<file path="config.mk">
export PLATFORM = ihp-sg13g2
export DESIGN_NAME = lfsr_ber_controller
export DESIGN_NICKNAME = d
export VERILOG_FILES = /design/src/rtl/lfsr_ber_controller.sv
export SDC_FILE = /design/constraint.sdc
export NUM_CORES = 1
export LEC_CHECK = 0
export BUFFER_PORTS_ARGS = -buffer_cell sg13g2_buf_2
export CORE_MARGIN = 22
export CORE_UTILIZATION = 45
export DETAILED_ROUTE_END_ITERATION = 10
export PLACE_DENSITY = 0.66
export SLEW_MARGIN = 30
export SYNTH_ARGS = -nofsm -noshare
export SYNTH_HDL_FRONTEND = slang
export SYNTH_SLANG_ARGS = --single-unit
export TNS_END_PERCENT = 10
</file>
<file path="constraint.sdc">
create_clock -name clk -period 5.2 [get_ports clk]
set_clock_uncertainty 0.15 [all_clocks]
set_input_delay 1.04 -clock clk [delete_from_list [all_inputs] [get_ports clk]]
set_output_delay 1.04 -clock clk [all_outputs]
set_load 0.01 [all_outputs]
</file>
<file path="src/rtl/lfsr_ber_controller.sv">
// Sequencer and error accounting for a multiLFSR checker in a link BER test.
// It flushes the checker, acquires lock on the prediction stream, and counts
// words, bit errors and lock losses during the run.
module lfsr_ber_controller #(
  parameter int LOCK_COUNT   = 16,
  parameter int BAD_BITS     = 8,
  parameter int UNLOCK_COUNT = 4,
  parameter int CNT_W        = 48
) (
  input  logic             clk,
  input  logic             aresetn,
  input  logic             start,
  input  logic             stop,
  input  logic [31:0]      test_len,
  input  logic             chk_tvalid,
  input  logic [31:0]      chk_pred,
  input  logic [31:0]      chk_data,
  output logic             chk_tready,
  output logic             checker_resetn,
  output logic             busy,
  output logic             locked,
  output logic             done,
  output logic [CNT_W-1:0] word_cnt,
  output logic [CNT_W-1:0] bit_err_cnt,
  output logic [15:0]      relock_cnt
);

  localparam int DATA_W = 32;
  localparam int RUN_W  = 16;

  localparam logic [5:0]       BAD_TH    = 6'(BAD_BITS);
  localparam logic [RUN_W-1:0] LOCK_TH   = RUN_W'(LOCK_COUNT);
  localparam logic [RUN_W-1:0] UNLOCK_TH = RUN_W'(UNLOCK_COUNT);

  typedef enum logic [2:0] {
    S_IDLE,
    S_FLUSH,
    S_ACQUIRE,
    S_RUN,
    S_DONE
  } state_t;

  state_t             state_q, state_d;
  logic               flush_q, flush_d;
  logic               crst_q, crst_d;
  logic               busy_q, busy_d;
  logic               locked_q, locked_d;
  logic               done_q, done_d;
  logic [DATA_W-1:0]  pred_p1, pred_d;
  logic               vld_p1, vld_d;
  logic [CNT_W-1:0]   word_q, word_d;
  logic [CNT_W-1:0]   berr_q, berr_d;
  logic [15:0]        relock_q, relock_d;
  logic [RUN_W-1:0]   good_q, good_d;
  logic [RUN_W-1:0]   bad_q, bad_d;
  logic [5:0]         errs_p0;
  logic               cmp_p0;

  function automatic logic [5:0] popcount32(input logic [DATA_W-1:0] v);
    logic [5:0] c;
    c = '0;
    for (int i = 0; i < DATA_W; i++) begin
      c = c + {5'd0, v[i]};
    end
    return c;
  endfunction

  function automatic logic [CNT_W-1:0] sat_add_cnt(input logic [CNT_W-1:0] a,
                                                   input logic [5:0]       b);
    logic [CNT_W:0] s;
    s = {1'b0, a} + {{(CNT_W-5){1'b0}}, b};
    return s[CNT_W] ? '1 : s[CNT_W-1:0];
  endfunction

  function automatic logic [RUN_W-1:0] sat_inc16(input logic [RUN_W-1:0] a);
    return (&a) ? a : a + RUN_W'(1);
  endfunction

  // Stage p0: compare received word against the prediction held from the previous beat
  assign errs_p0 = popcount32(chk_data ^ pred_p1);
  assign cmp_p0  = chk_tvalid & vld_p1;

  assign chk_tready     = 1'b1;
  assign checker_resetn = crst_q & aresetn;
  assign busy           = busy_q;
  assign locked         = locked_q;
  assign done           = done_q;
  assign word_cnt       = word_q;
  assign bit_err_cnt    = berr_q;
  assign relock_cnt     = relock_q;

  // Next-state, counter updates and output decode
  always_comb begin
    state_d  = state_q;
    flush_d  = flush_q;
    crst_d   = 1'b1;
    pred_d   = pred_p1;
    vld_d    = vld_p1;
    word_d   = word_q;
    berr_d   = berr_q;
    relock_d = relock_q;
    good_d   = good_q;
    bad_d    = bad_q;

    if (stop) begin
      state_d = S_IDLE;
    end else begin
      unique case (state_q)
        S_IDLE, S_DONE: begin
          if (start) begin
            state_d  = S_FLUSH;
            flush_d  = 1'b0;
            crst_d   = 1'b0;
            vld_d    = 1'b0;
            word_d   = '0;
            berr_d   = '0;
            relock_d = '0;
            good_d   = '0;
            bad_d    = '0;
          end
        end
        S_FLUSH: begin
          if (flush_q) begin
            state_d = S_ACQUIRE;
          end else begin
            flush_d = 1'b1;
            crst_d  = 1'b0;
          end
        end
        S_ACQUIRE: begin
          if (chk_tvalid) begin
            pred_d = chk_pred;
            vld_d  = 1'b1;
          end
          if (cmp_p0) begin
            if (errs_p0 == 6'd0) begin
              good_d = sat_inc16(good_q);
              if (good_d == LOCK_TH) begin
                state_d = S_RUN;
                bad_d   = '0;
              end
            end else begin
              good_d = '0;
            end
          end
        end
        S_RUN: begin
          if (chk_tvalid) begin
            pred_d = chk_pred;
            vld_d  = 1'b1;
          end
          if (cmp_p0) begin
            word_d = sat_add_cnt(word_q, 6'd1);
            berr_d = sat_add_cnt(berr_q, errs_p0);
            bad_d  = (errs_p0 > BAD_TH) ? sat_inc16(bad_q) : '0;
            if ((test_len != 32'd0) && (word_d == CNT_W'(test_len))) begin
              state_d = S_DONE;
            end else if (bad_d == UNLOCK_TH) begin
              state_d  = S_ACQUIRE;
              relock_d = sat_inc16(relock_q);
              good_d   = '0;
            end
          end
        end
        default: state_d = S_IDLE;
      endcase
    end

    busy_d   = (state_d == S_FLUSH) || (state_d == S_ACQUIRE) || (state_d == S_RUN);
    locked_d = (state_d == S_RUN);
    done_d   = (state_d == S_DONE);
  end

  // Stage p1: state, prediction pipeline, counters and registered outputs
  always_ff @(posedge clk or negedge aresetn) begin
    if (!aresetn) begin
      state_q  <= S_IDLE;
      flush_q  <= 1'b0;
      crst_q   <= 1'b1;
      busy_q   <= 1'b0;
      locked_q <= 1'b0;
      done_q   <= 1'b0;
      pred_p1  <= '0;
      vld_p1   <= 1'b0;
      word_q   <= '0;
      berr_q   <= '0;
      relock_q <= '0;
      good_q   <= '0;
      bad_q    <= '0;
    end else begin
      state_q  <= state_d;
      flush_q  <= flush_d;
      crst_q   <= crst_d;
      busy_q   <= busy_d;
      locked_q <= locked_d;
      done_q   <= done_d;
      pred_p1  <= pred_d;
      vld_p1   <= vld_d;
      word_q   <= word_d;
      berr_q   <= berr_d;
      relock_q <= relock_d;
      good_q   <= good_d;
      bad_q    <= bad_d;
    end
  end

endmodule
</file>
==> key figures, run 1 <==
Floorplanning
  • Initial Util: 0.457
  • CORE AREA: 0.0538 mm²
  • Tapcell Cnt: 0
  • Die W: 278 µm
  • Row count: 61
  • DIE HEIGHT: 278 µm
  • # IOs: 218
  • Die ar.: 0.0771 mm²

Route
  • Routed WL: 56000 µm
  • Drt first-iter violations: 706
  • Routed WL per cell: 29.3 µm
  • Routed Antenna Nets: 0
  • First-pass iteration count of the detailed router: 5
  • Detailed-route via count: 12889
  • Via density: 6.74
  • DRC: 0

Clock tree
  • # clock sinks: 184
  • Clock-pin transition on the worst setup and hold timing paths: 30 ps
  • PostCTS Resize Cnt: 0
  • Root Driver: buf_8
  • Clock Path Buffers: 3
  • CTS Buf Count: 49
  • Post-CTS Hold Fix Bufs: 0
  • TritonCTS clock tree: done
  • Clk Latency, worst-skew pair: 380 ps
  • H-tree depth: 5
  • Post-CTS setup buffer count: 0

Placed design
  • Routability cong.: 0.558
  • PortBufs: 216
  • HPWL Detailed: 44100 µm

Worst setup path
  • Critical path cell sequence: buf_2, xor2_1, xnor2_1, xnor2_1, xor2_1, xnor2_1, o21ai_1, a22oi_1, a221oi_1, nand4_1, xnor2_1, a21oi_1, xnor2_1, nand2_1, a221oi_1, or2_1, buf_2, buf_1, nand3_1, a221oi_1
  • CP max-delay cell: o21ai_1
  • Reg-to-reg slack, setup: 980 ps
  • Crit-path most repeated cell: xnor2_1
  • CP max FO: 8
  • R2r startpoint: pred_p1[25]
  • Type of origin of the critical path: input pin
  • Reg2Reg Depth: 19
  • CP bufs+invs: 3
  • Crit-path max cell delay: 310 ps
  • Reg-to-reg endpoint: bit_err_cnt[30]
  • CP delay by family, top: XOR/XNOR gates
  • Setup crit end kind: flip-flop
  • Critical Path Sink: bit_err_cnt[30]
  • Setup crit start: chk_data[25]
  • CP Class: input pin to flip-flop
  • Critical path depth in cells: 20
  • Critical path required time: 5280 ps
  • CP Data Arrival Time: 4810 ps

STA
  • Max-fanout violation count: 1
  • Fin crit share: 0.910
  • Minimum clock period: 4730 ps
  • Slew @ Worst Pin: 374 ps
  • Finish-stage setup viols: 0
  • RSZ-0062 raised after global routing: no
  • Setup TNS: 0 ps
  • Max Freq: 0.211 GHz
  • Max Slew Vio Count: 0
  • Slew margin rel.: 0.851
  • Hold Fails Final Rpt: 0

GRT
  • Initial antenna violation count: 0
  • First-pass GRT wire length: 86200 µm
  • Overall Global Routing Usage: 0.0933
  • Maximum number of pins on one net before global-route repair: 17
  • Grt Metal4 use: 0
  • Metal3 Use GR: 0.166
  • Vias in the first global route: 13045
  • Metal2 GRT Util: 0.212
  • Gr ovfl total: 0
  • Global route hottest layer: Metal2

Logic synthesis
  • Mapped Area: 0.0246 mm²
  • Synth top area cells: dfrbpq_1 37%, a21oi_1 6.2%, buf_1 5.9%
  • Synthesized area per cell: 14.0 µm²
  • Commonest cells post-synth: 199 x buf_1, 184 x dfrbpq_1, 167 x a21oi_1
  • Most used DFF post-synth: dfrbpq_1
  • Synth warn: 1
  • Yosys top cell area share: 0.367
  • Cell with the most instances after synthesis: buf_1
  • Seq/Total Area, Yosys: 0.367
  • Post-synthesis cell count: 1750
  • Syn nets: 1851
  • Synthesized flop and latch total: 184
  • Cell accounting for the most synthesized area: dfrbpq_1
  • Netlist cell types: 37

Layout
  • Fillers: 3168
  • Storage element area: 0.00901 mm²
  • Layout Nets: 2006
  • Layout cell share with drive strength beyond 1: 0.145
  • Multi-input logic area: 0.0132 mm²
  • Area Overhead vs Synth: 10.2%
  • N_diodes: 0

Outcome
  • Failing checks: fanout limit
  • Status: complete, but fails checks

Min path
  • HP Class: flip-flop to flip-flop

Job
  • MaxCap Viol Count: 0
==> worst min-delay path by stage <==
stage	start	slack, ps	end	depth (start not counted)
after floorplan	bad_q[6]	120	bad_q[6]	2
after global placement	bad_q[5]	130	bad_q[5]	2
after detailed placement	bad_q[8]	140	bad_q[8]	2
after CTS	bad_q[8]	150	bad_q[8]	2
after global routing	bad_q[10]	170	bad_q[10]	2
final	bad_q[8]	150	bad_q[8]	2
==> layout make-up <==
class                   instances  area share
multi-input cells            1253       0.489
clock buffers                  49      0.0556
flip-flops and latches        184       0.333
clock inverters                 8     0.00161
inverters                      83      0.0167
tie cells                       1    0.000268
repair buffers                333       0.104
==> cell families (layout without fill, tap and decap cells) <==
family,after synthesis,after routing,synth area share
buffers and inverters,312,473,0.0944
other,1,1,0.000296
AO/OA/AOI/OAI,421,421,0.180
flip-flops,184,184,0.367
AND/OR/NAND/NOR,650,650,0.243
XOR/XNOR,131,131,0.0774
multiplexers,51,51,0.0378
==> sequential cells by signal, summed over array words and instances, names as in the netlist, 2 cells and up <==
signal       cells
bad_q           16
bit_err_cnt     48
good_q          16
pred_p1         32
relock_cnt      16
state_q          2
word_cnt        48
==> layer usage <==
layer   wire length, µm  part of all wire
Metal5               48           0.00086
Metal4             1810             0.032
Metal3            27700              0.49
Metal2            26400              0.47
==> per-stage QoR <==
step                worst slack (ps)  utilization  instances  cell area, µm²  hold slack [ps]
floorplan                        888            -       1750           24600              119
global placement                 286        0.474       1854           25500              131
detailed placement               129        0.474       1854           25500              141
CTS                              530        0.503       1911           27000              148
global route                    78.5        0.503       1911           27000              169
finish                           467        0.503       1911           27000              150
==> cell usage in the layout (no fill, tap or decap) <==
cell	count
buf_2	218
dfrbpq_1	184
a21oi_1	167
nand2_1	116
buf_1	115
o21ai_1	114
nor2_1	109
and2_1	94
inv_1	91
xnor2_1	91
a221oi_1	87
nor3_1	75
nand3_1	63
mux2_1	50
nand4_1	43
xor2_1	40
buf_8	33
a22oi_1	32
or2_1	27
and4_1	27
and3_1	26
a21o_1	19
buf_16	16
nor2b_1	14
nor4_1	13
nand2b_1	13
or3_1	8
nand3b_1	8
or4_1	7
nor2_2	3
and3_2	3
a21oi_2	1
a21o_2	1
mux2_2	1
nor4_2	1
tiehi	1
==> tightest hold or removal path, stage by stage, from the launching register on <==
cell and delay (ps):
dfrbpq_1 180, a21oi_1 50, a21oi_1 40
Power of run 1 is not shown: default switching activity piles up to over one toggle a cycle in this logic, so the estimate is an artifact.
==> inputs of run 2 (changes only) <==
- CORE_ASPECT_RATIO: unset -> 0.75
==> run 2 against run 1 <==
  * Clock-buffer cell count stayed put
  * Design area is 0.10% higher
  * Hold slack worse by 2.8 ps
  * The run still ends with fanout limit unresolved
  * Non-clock buffer count is 4 higher
  * Critical path depth stayed put
  * Critical endpoint is now bit_err_cnt[9]
  * Core utilization is 0.097 points lower
  * Die area is 0.28% higher
==> key figures, run 2 (synthesized netlist as in run 1, its figures left out) <==
GRT
  • Gr ovfl total: 0 (unchanged)
  • First-pass GRT wire length: 89500 µm (was 86200 µm)
  • Initial antenna violation count: 0 (unchanged)
  • Vias in the first global route: 13108 (was 13045)
  • Maximum number of pins on one net before global-route repair: 17 (unchanged)
  • Overall Global Routing Usage: 0.0967 (was 0.0933)

Route
  • Routed WL: 58400 µm (was 56000 µm)
  • DRC: 0 (unchanged)
  • Detailed-route via count: 12934 (was 12889)
  • Routed WL per cell: 30.5 µm (was 29.3 µm)
  • Drt first-iter violations: 821 (was 706)
  • Routed Antenna Nets: 0 (unchanged)
  • Via density: 6.75 (was 6.74)
  • First-pass iteration count of the detailed router: 5 (unchanged)

Worst setup path
  • CP Data Arrival Time: 4900 ps (was 4810 ps)
  • Crit-path max cell delay: 350 ps (was 310 ps)
  • Setup crit end kind: flip-flop (unchanged)
  • CP Class: input pin to flip-flop (unchanged)
  • Critical path depth in cells: 20 (unchanged)
  • CP bufs+invs: 3 (unchanged)
  • Crit-path most repeated cell: a221oi_1 (was xnor2_1)
  • Reg2Reg Depth: 19 (unchanged)
  • Type of origin of the critical path: input pin (unchanged)
  • CP max-delay cell: a221oi_1 (was o21ai_1)
  • CP delay by family, top: compound AO/OA/AOI/OAI gates (was XOR/XNOR gates)
  • Critical path cell sequence: buf_2, xnor2_1, xnor2_1, xor2_1, mux2_1, a21o_1, a21oi_1, or4_1, nand4_1, xnor2_1, a221oi_1, nand2_1, a221oi_1, nor2_1, a221oi_1, or2_1, buf_1, buf_1, nand3_1, a221oi_1 (was buf_2, xor2_1, xnor2_1, xnor2_1, xor2_1, xnor2_1, o21ai_1, a22oi_1, a221oi_1, nand4_1, xnor2_1, a21oi_1, xnor2_1, nand2_1, a221oi_1, or2_1, buf_2, buf_1, nand3_1, a221oi_1)
  • Critical path required time: 5290 ps (was 5280 ps)
  • CP max FO: 8 (unchanged)

Clock tree
  • Root Driver: buf_8 (unchanged)
  • PostCTS Resize Cnt: 0 (unchanged)
  • Post-CTS Hold Fix Bufs: 0 (unchanged)
  • H-tree depth: 5 (unchanged)
  • Clk Latency, worst-skew pair: 390 ps (was 380 ps)
  • Clock-pin transition on the worst setup and hold timing paths: 30 ps (about the same)
  • CTS Buf Count: 49 (unchanged)
  • # clock sinks: 184 (unchanged)
  • Clock Path Buffers: 3 (unchanged)
  • TritonCTS clock tree: done (unchanged)
  • Post-CTS setup buffer count: 0 (unchanged)

Job
  • MaxCap Viol Count: 0 (unchanged)

STA
  • Setup TNS: 0 ps (unchanged)
  • Max Slew Vio Count: 0 (unchanged)
  • Fin Hold WS: 147 ps (was 150 ps)
  • RSZ-0062 raised after global routing: no (unchanged)
  • Max Freq: 0.208 GHz (was 0.211 GHz)
  • Fin crit share: 0.925 (was 0.910)
  • Finish-stage setup viols: 0 (unchanged)
  • Hold Fails Final Rpt: 0 (unchanged)
  • Slew margin rel.: 0.800 (was 0.851)
  • Slew @ Worst Pin: 500 ps (was 374 ps)
  • Max-fanout violation count: 1 (unchanged)
  • Minimum clock period: 4810 ps (was 4730 ps)

Min path
  • Min-Delay Path Depth: 2 (unchanged)
  • HP Class: flip-flop to flip-flop (unchanged)

Floorplanning
  • Die W: 314 µm (was 278 µm)
  • Initial Util: 0.455 (was 0.457)
  • DIE HEIGHT: 246 µm (was 278 µm)
  • # IOs: 218 (unchanged)
  • Row count: 53 (was 61)
  • Die ar.: 0.0773 mm² (was 0.0771 mm²)
  • CORE AREA: 0.0539 mm² (was 0.0538 mm²)
  • Tapcell Cnt: 0 (unchanged)

Layout
  • Area Overhead vs Synth: 10.3% (was 10.2%)
  • Layout cell share with drive strength beyond 1: 0.144 (was 0.145)
  • N_diodes: 0 (unchanged)
  • Storage element area: 0.00901 mm² (unchanged)
  • Fin util: 0.502 (was 0.503)
  • Layout Nets: 2010 (was 2006)
  • Fillers: 3164 (was 3168)
  • Commonest non-fill, non-tap cell in the layout: buf_2 (unchanged)
  • Most frequent cells in the layout: 217 x buf_2, 184 x dfrbpq_1, 167 x a21oi_1 (was 218 x buf_2, 184 x dfrbpq_1, 167 x a21oi_1)
  • Multi-input logic area: 0.0132 mm² (unchanged)

Placed design
  • PortBufs: 216 (unchanged)
  • Routability cong.: 0.581 (was 0.558)
  • HPWL Detailed: 46000 µm (was 44100 µm)

Outcome
  • Status: complete, but fails checks (unchanged)
  • Failing checks: fanout limit (unchanged)
## run 2: cell count changes in the layout (fill, tap and decap cells not counted)
cell   delta
buf_1     +5
buf_2     -1
## run 2: worst reg2reg max path: stages, from the launching register on
cell and delay [ps]:
dfrbpq_1 190, xnor2_1 200, xnor2_1 220, xor2_1 290, mux2_1 230, a21o_1 170, a21oi_1 120, or4_1 120
nand4_1 180, xnor2_1 200, a221oi_1 350, nand2_1 160, a221oi_1 290, nor2_1 180, a221oi_1 260, or2_1 220
buf_1 180, buf_1 190, nand3_1 120, a221oi_1 120
## run 2: stage by stage
stage	cells	instance area (µm²)	worst slack (ps)
after floorplan	1750	24600	888
after global placement	1858	25500	274
after detailed placement	1858	25500	35.7
after CTS	1915	27100	445
after global routing	1915	27100	29.9
final	1915	27100	391
## run 2: final timing paths
| kind | endpoint | start | slack (ps) |
|---|---|---|---|
| min in group asynchronous | pred_p1[6] | aresetn | 800 |
| max in group asynchronous | word_cnt[20] | aresetn | 3100 |
| worst max-delay path | bit_err_cnt[9] | chk_data[13] | 390 |
| worst max register to register | bit_err_cnt[9] | pred_p1[13] | 920 |
| worst min-delay path | bad_q[6] | bad_q[6] | 150 |
| worst min register to register | bad_q[6] | bad_q[6] | 150 |
## run 2: layout make-up
class	instances	area share
flip-flops and latches	184	0.333
clock inverters	8	0.00161
repair buffers	337	0.105
clock buffers	49	0.0556
multi-input cells	1253	0.488
inverters	83	0.0167
tie cells	1	0.000268
## run 2: routing by layer
layer / track usage / wire, µm / up-vias
Metal3: 0.178 / 29900 / 333
Metal1: - / - / 6527
Metal5: 0 / 48 / -
Metal4: 0.000495 / 1550 / 9
Metal2: 0.211 / 26800 / 6065
Power of run 2 is left out for the same reason.
==> inputs of run 3 (changes only) <==
- CORE_ASPECT_RATIO: 0.75 -> 0.7
==> run 3 against run 2 <==
  * The flow still finishes with violations (fanout limit)
  * Hold slack worse by 2.3 ps
  * Die area is 0.15% higher
  * First-iteration DRC count up 8.0%
  * Core utilization grew 1.4 points
  * Final cell count is 0.26% lower
  * Global-route usage about the same
  * Sequential cell count unchanged
  * Critical path depth is the same
  * Critical path type unchanged
  * Highest routed layer unchanged
==> key figures, run 3 (synthesized netlist as in run 1, its figures left out) <==
Outcome
  • Status: complete, but fails checks (unchanged)
  • Failing checks: fanout limit (unchanged)

Worst setup path
  • CP bufs+invs: 3 (unchanged)
  • Setup crit end kind: flip-flop (unchanged)
  • CP Data Arrival Time: 4870 ps (was 4900 ps)
  • Critical path cell sequence: buf_2, xor2_1, xnor2_1, xnor2_1, xor2_1, xnor2_1, o21ai_1, a22oi_1, a221oi_1, nand4_1, xnor2_1, a21o_1, a221oi_1, nor2_1, a221oi_1, or2_1, buf_1, buf_1, nand3_1, a221oi_1 (was buf_2, xnor2_1, xnor2_1, xor2_1, mux2_1, a21o_1, a21oi_1, or4_1, nand4_1, xnor2_1, a221oi_1, nand2_1, a221oi_1, nor2_1, a221oi_1, or2_1, buf_1, buf_1, nand3_1, a221oi_1)
  • Type of origin of the critical path: input pin (unchanged)
  • CP max-delay cell: o21ai_1 (was a221oi_1)
  • CP delay by family, top: compound AO/OA/AOI/OAI gates (unchanged)
  • Critical path required time: 5200 ps (was 5290 ps)
  • CP max FO: 7 (was 8)
  • Crit-path max cell delay: 340 ps (was 350 ps)
  • CP Class: input pin to flip-flop (unchanged)

GRT
  • Initial antenna violation count: 0 (unchanged)
  • Overall Global Routing Usage: 0.0965 (was 0.0967)
  • First-pass GRT wire length: 88400 µm (was 89500 µm)
  • Metal2 GRT Util: 0.205 (was 0.211)
  • Global route hottest layer: Metal2 (unchanged)
  • Vias in the first global route: 12922 (was 13108)
  • Metal3 Use GR: 0.182 (was 0.178)
  • Maximum number of pins on one net before global-route repair: 17 (unchanged)
  • Grt Metal4 use: 0 (was 0.000495)
  • Gr ovfl total: 0 (unchanged)

Route
  • Routed WL per cell: 30.5 µm (about the same)
  • DRC: 0 (unchanged)
  • Routed Antenna Nets: 0 (unchanged)
  • First-pass iteration count of the detailed router: 4 (was 5)
  • Via density: 6.74 (was 6.75)
  • Detailed-route via count: 12882 (was 12934)
  • Drt first-iter violations: 887 (was 821)
  • Routed WL: 58200 µm (was 58400 µm)

Floorplanning
  • Die ar.: 0.0774 mm² (was 0.0773 mm²)
  • # IOs: 218 (unchanged)
  • Tapcell Cnt: 0 (unchanged)
  • CORE AREA: 0.0538 mm² (was 0.0539 mm²)
  • Die W: 323 µm (was 314 µm)
  • Initial Util: 0.457 (was 0.455)
  • Row count: 51 (was 53)
  • DIE HEIGHT: 239 µm (was 246 µm)

Layout
  • Commonest non-fill, non-tap cell in the layout: buf_2 (unchanged)
  • Multi-input logic area: 0.0132 mm² (unchanged)
  • Layout Nets: 2005 (was 2010)
  • Layout cell share with drive strength beyond 1: 0.144 (about the same)
  • Most frequent cells in the layout: 216 x buf_2, 184 x dfrbpq_1, 167 x a21oi_1 (was 217 x buf_2, 184 x dfrbpq_1, 167 x a21oi_1)
  • Area Overhead vs Synth: 13.0% (was 10.3%)
  • Final instance area: 0.0278 mm² (was 0.0271 mm²)
  • N_diodes: 0 (unchanged)
  • Fillers: 3085 (was 3164)
  • Storage element area: 0.00901 mm² (unchanged)

Clock tree
  • Post-CTS setup buffer count: 0 (unchanged)
  • TritonCTS clock tree: done (unchanged)
  • Clk Latency, worst-skew pair: 290 ps (was 390 ps)
  • H-tree depth: 5 (unchanged)
  • PostCTS Resize Cnt: 0 (unchanged)
  • Clock-pin transition on the worst setup and hold timing paths: 20 ps (was 30 ps)
  • Post-CTS Hold Fix Bufs: 0 (unchanged)
  • # clock sinks: 184 (unchanged)
  • Root Driver: buf_16 (was buf_8)
  • CTS Buf Count: 49 (unchanged)
  • Clock Path Buffers: 3 (unchanged)

STA
  • Setup TNS: 0 ps (unchanged)
  • Hold Fails Final Rpt: 0 (unchanged)
  • Finish-stage setup viols: 0 (unchanged)
  • Slew margin rel.: 0.822 (was 0.800)
  • Max-fanout violation count: 1 (unchanged)
  • Slew @ Worst Pin: 446 ps (was 500 ps)
  • Fin Hold WS: 145 ps (was 147 ps)
  • Max Freq: 0.205 GHz (was 0.208 GHz)
  • Max Slew Vio Count: 0 (unchanged)
  • Minimum clock period: 4870 ps (was 4810 ps)
  • Fin crit share: 0.937 (was 0.925)
  • RSZ-0062 raised after global routing: no (unchanged)

Placed design
  • Routability cong.: 0.570 (was 0.581)
  • Placed cell areas: 0.0255 mm² (about the same)
  • PortBufs: 216 (unchanged)
  • HPWL Detailed: 46400 µm (was 46000 µm)

Job
  • MaxCap Viol Count: 0 (unchanged)

Min path
  • HP Class: flip-flop to flip-flop (unchanged)
==> run 3: stage by stage <==
stage	worst slack, ps	utilization	instances
floorplan	888	-	1750
global route	3.24	0.516	1910
global placement	294	0.474	1853
finish	329	0.516	1910
detailed placement	86.9	0.474	1853
CTS	409	0.516	1910
==> run 3: area by class of cell <==
class / instances / share of cell area
Clock buffer: 49 / 0.0801
Clock inverter: 8 / 0.00157
Inverter: 83 / 0.0163
Multi-Input combinational cell: 1253 / 0.476
Sequential cell: 184 / 0.325
Tie cell: 1 / 0.000261
Timing Repair Buffer: 332 / 0.101
==> run 3: worst paths after layout <==
check	startpoint	cells after the start	slack, ps	end
hold / removal	bad_q[6]	2	140	bad_q[6]
max in group asynchronous	aresetn	7	2490	bit_err_cnt[38]
hold reg to reg	bad_q[6]	2	140	bad_q[6]
setup reg to reg	pred_p1[27]	19	920	bit_err_cnt[45]
min in group asynchronous	aresetn	1	860	relock_cnt[6]
setup / recovery	chk_data[27]	20	330	bit_err_cnt[45]
==> run 3: worst register-to-register path: cells and delay by family, from the launching register on <==
family                 cells  stage delay (ps)
XOR/XNOR                   6             1360
buffers and inverters      2              330
AND/OR/NAND/NOR            4              650
AO/OA/AOI/OAI              7             1440
flip-flops                 1              200
==> run 3: per-layer routing <==
metal | vias up | wire [µm]
Metal2 | 6025 | 26300
Metal5 | - | 30
Metal4 | 9 | 1480
Metal3 | 314 | 30300
Metal1 | 6534 | -
Power of run 3 is left out for the same reason.
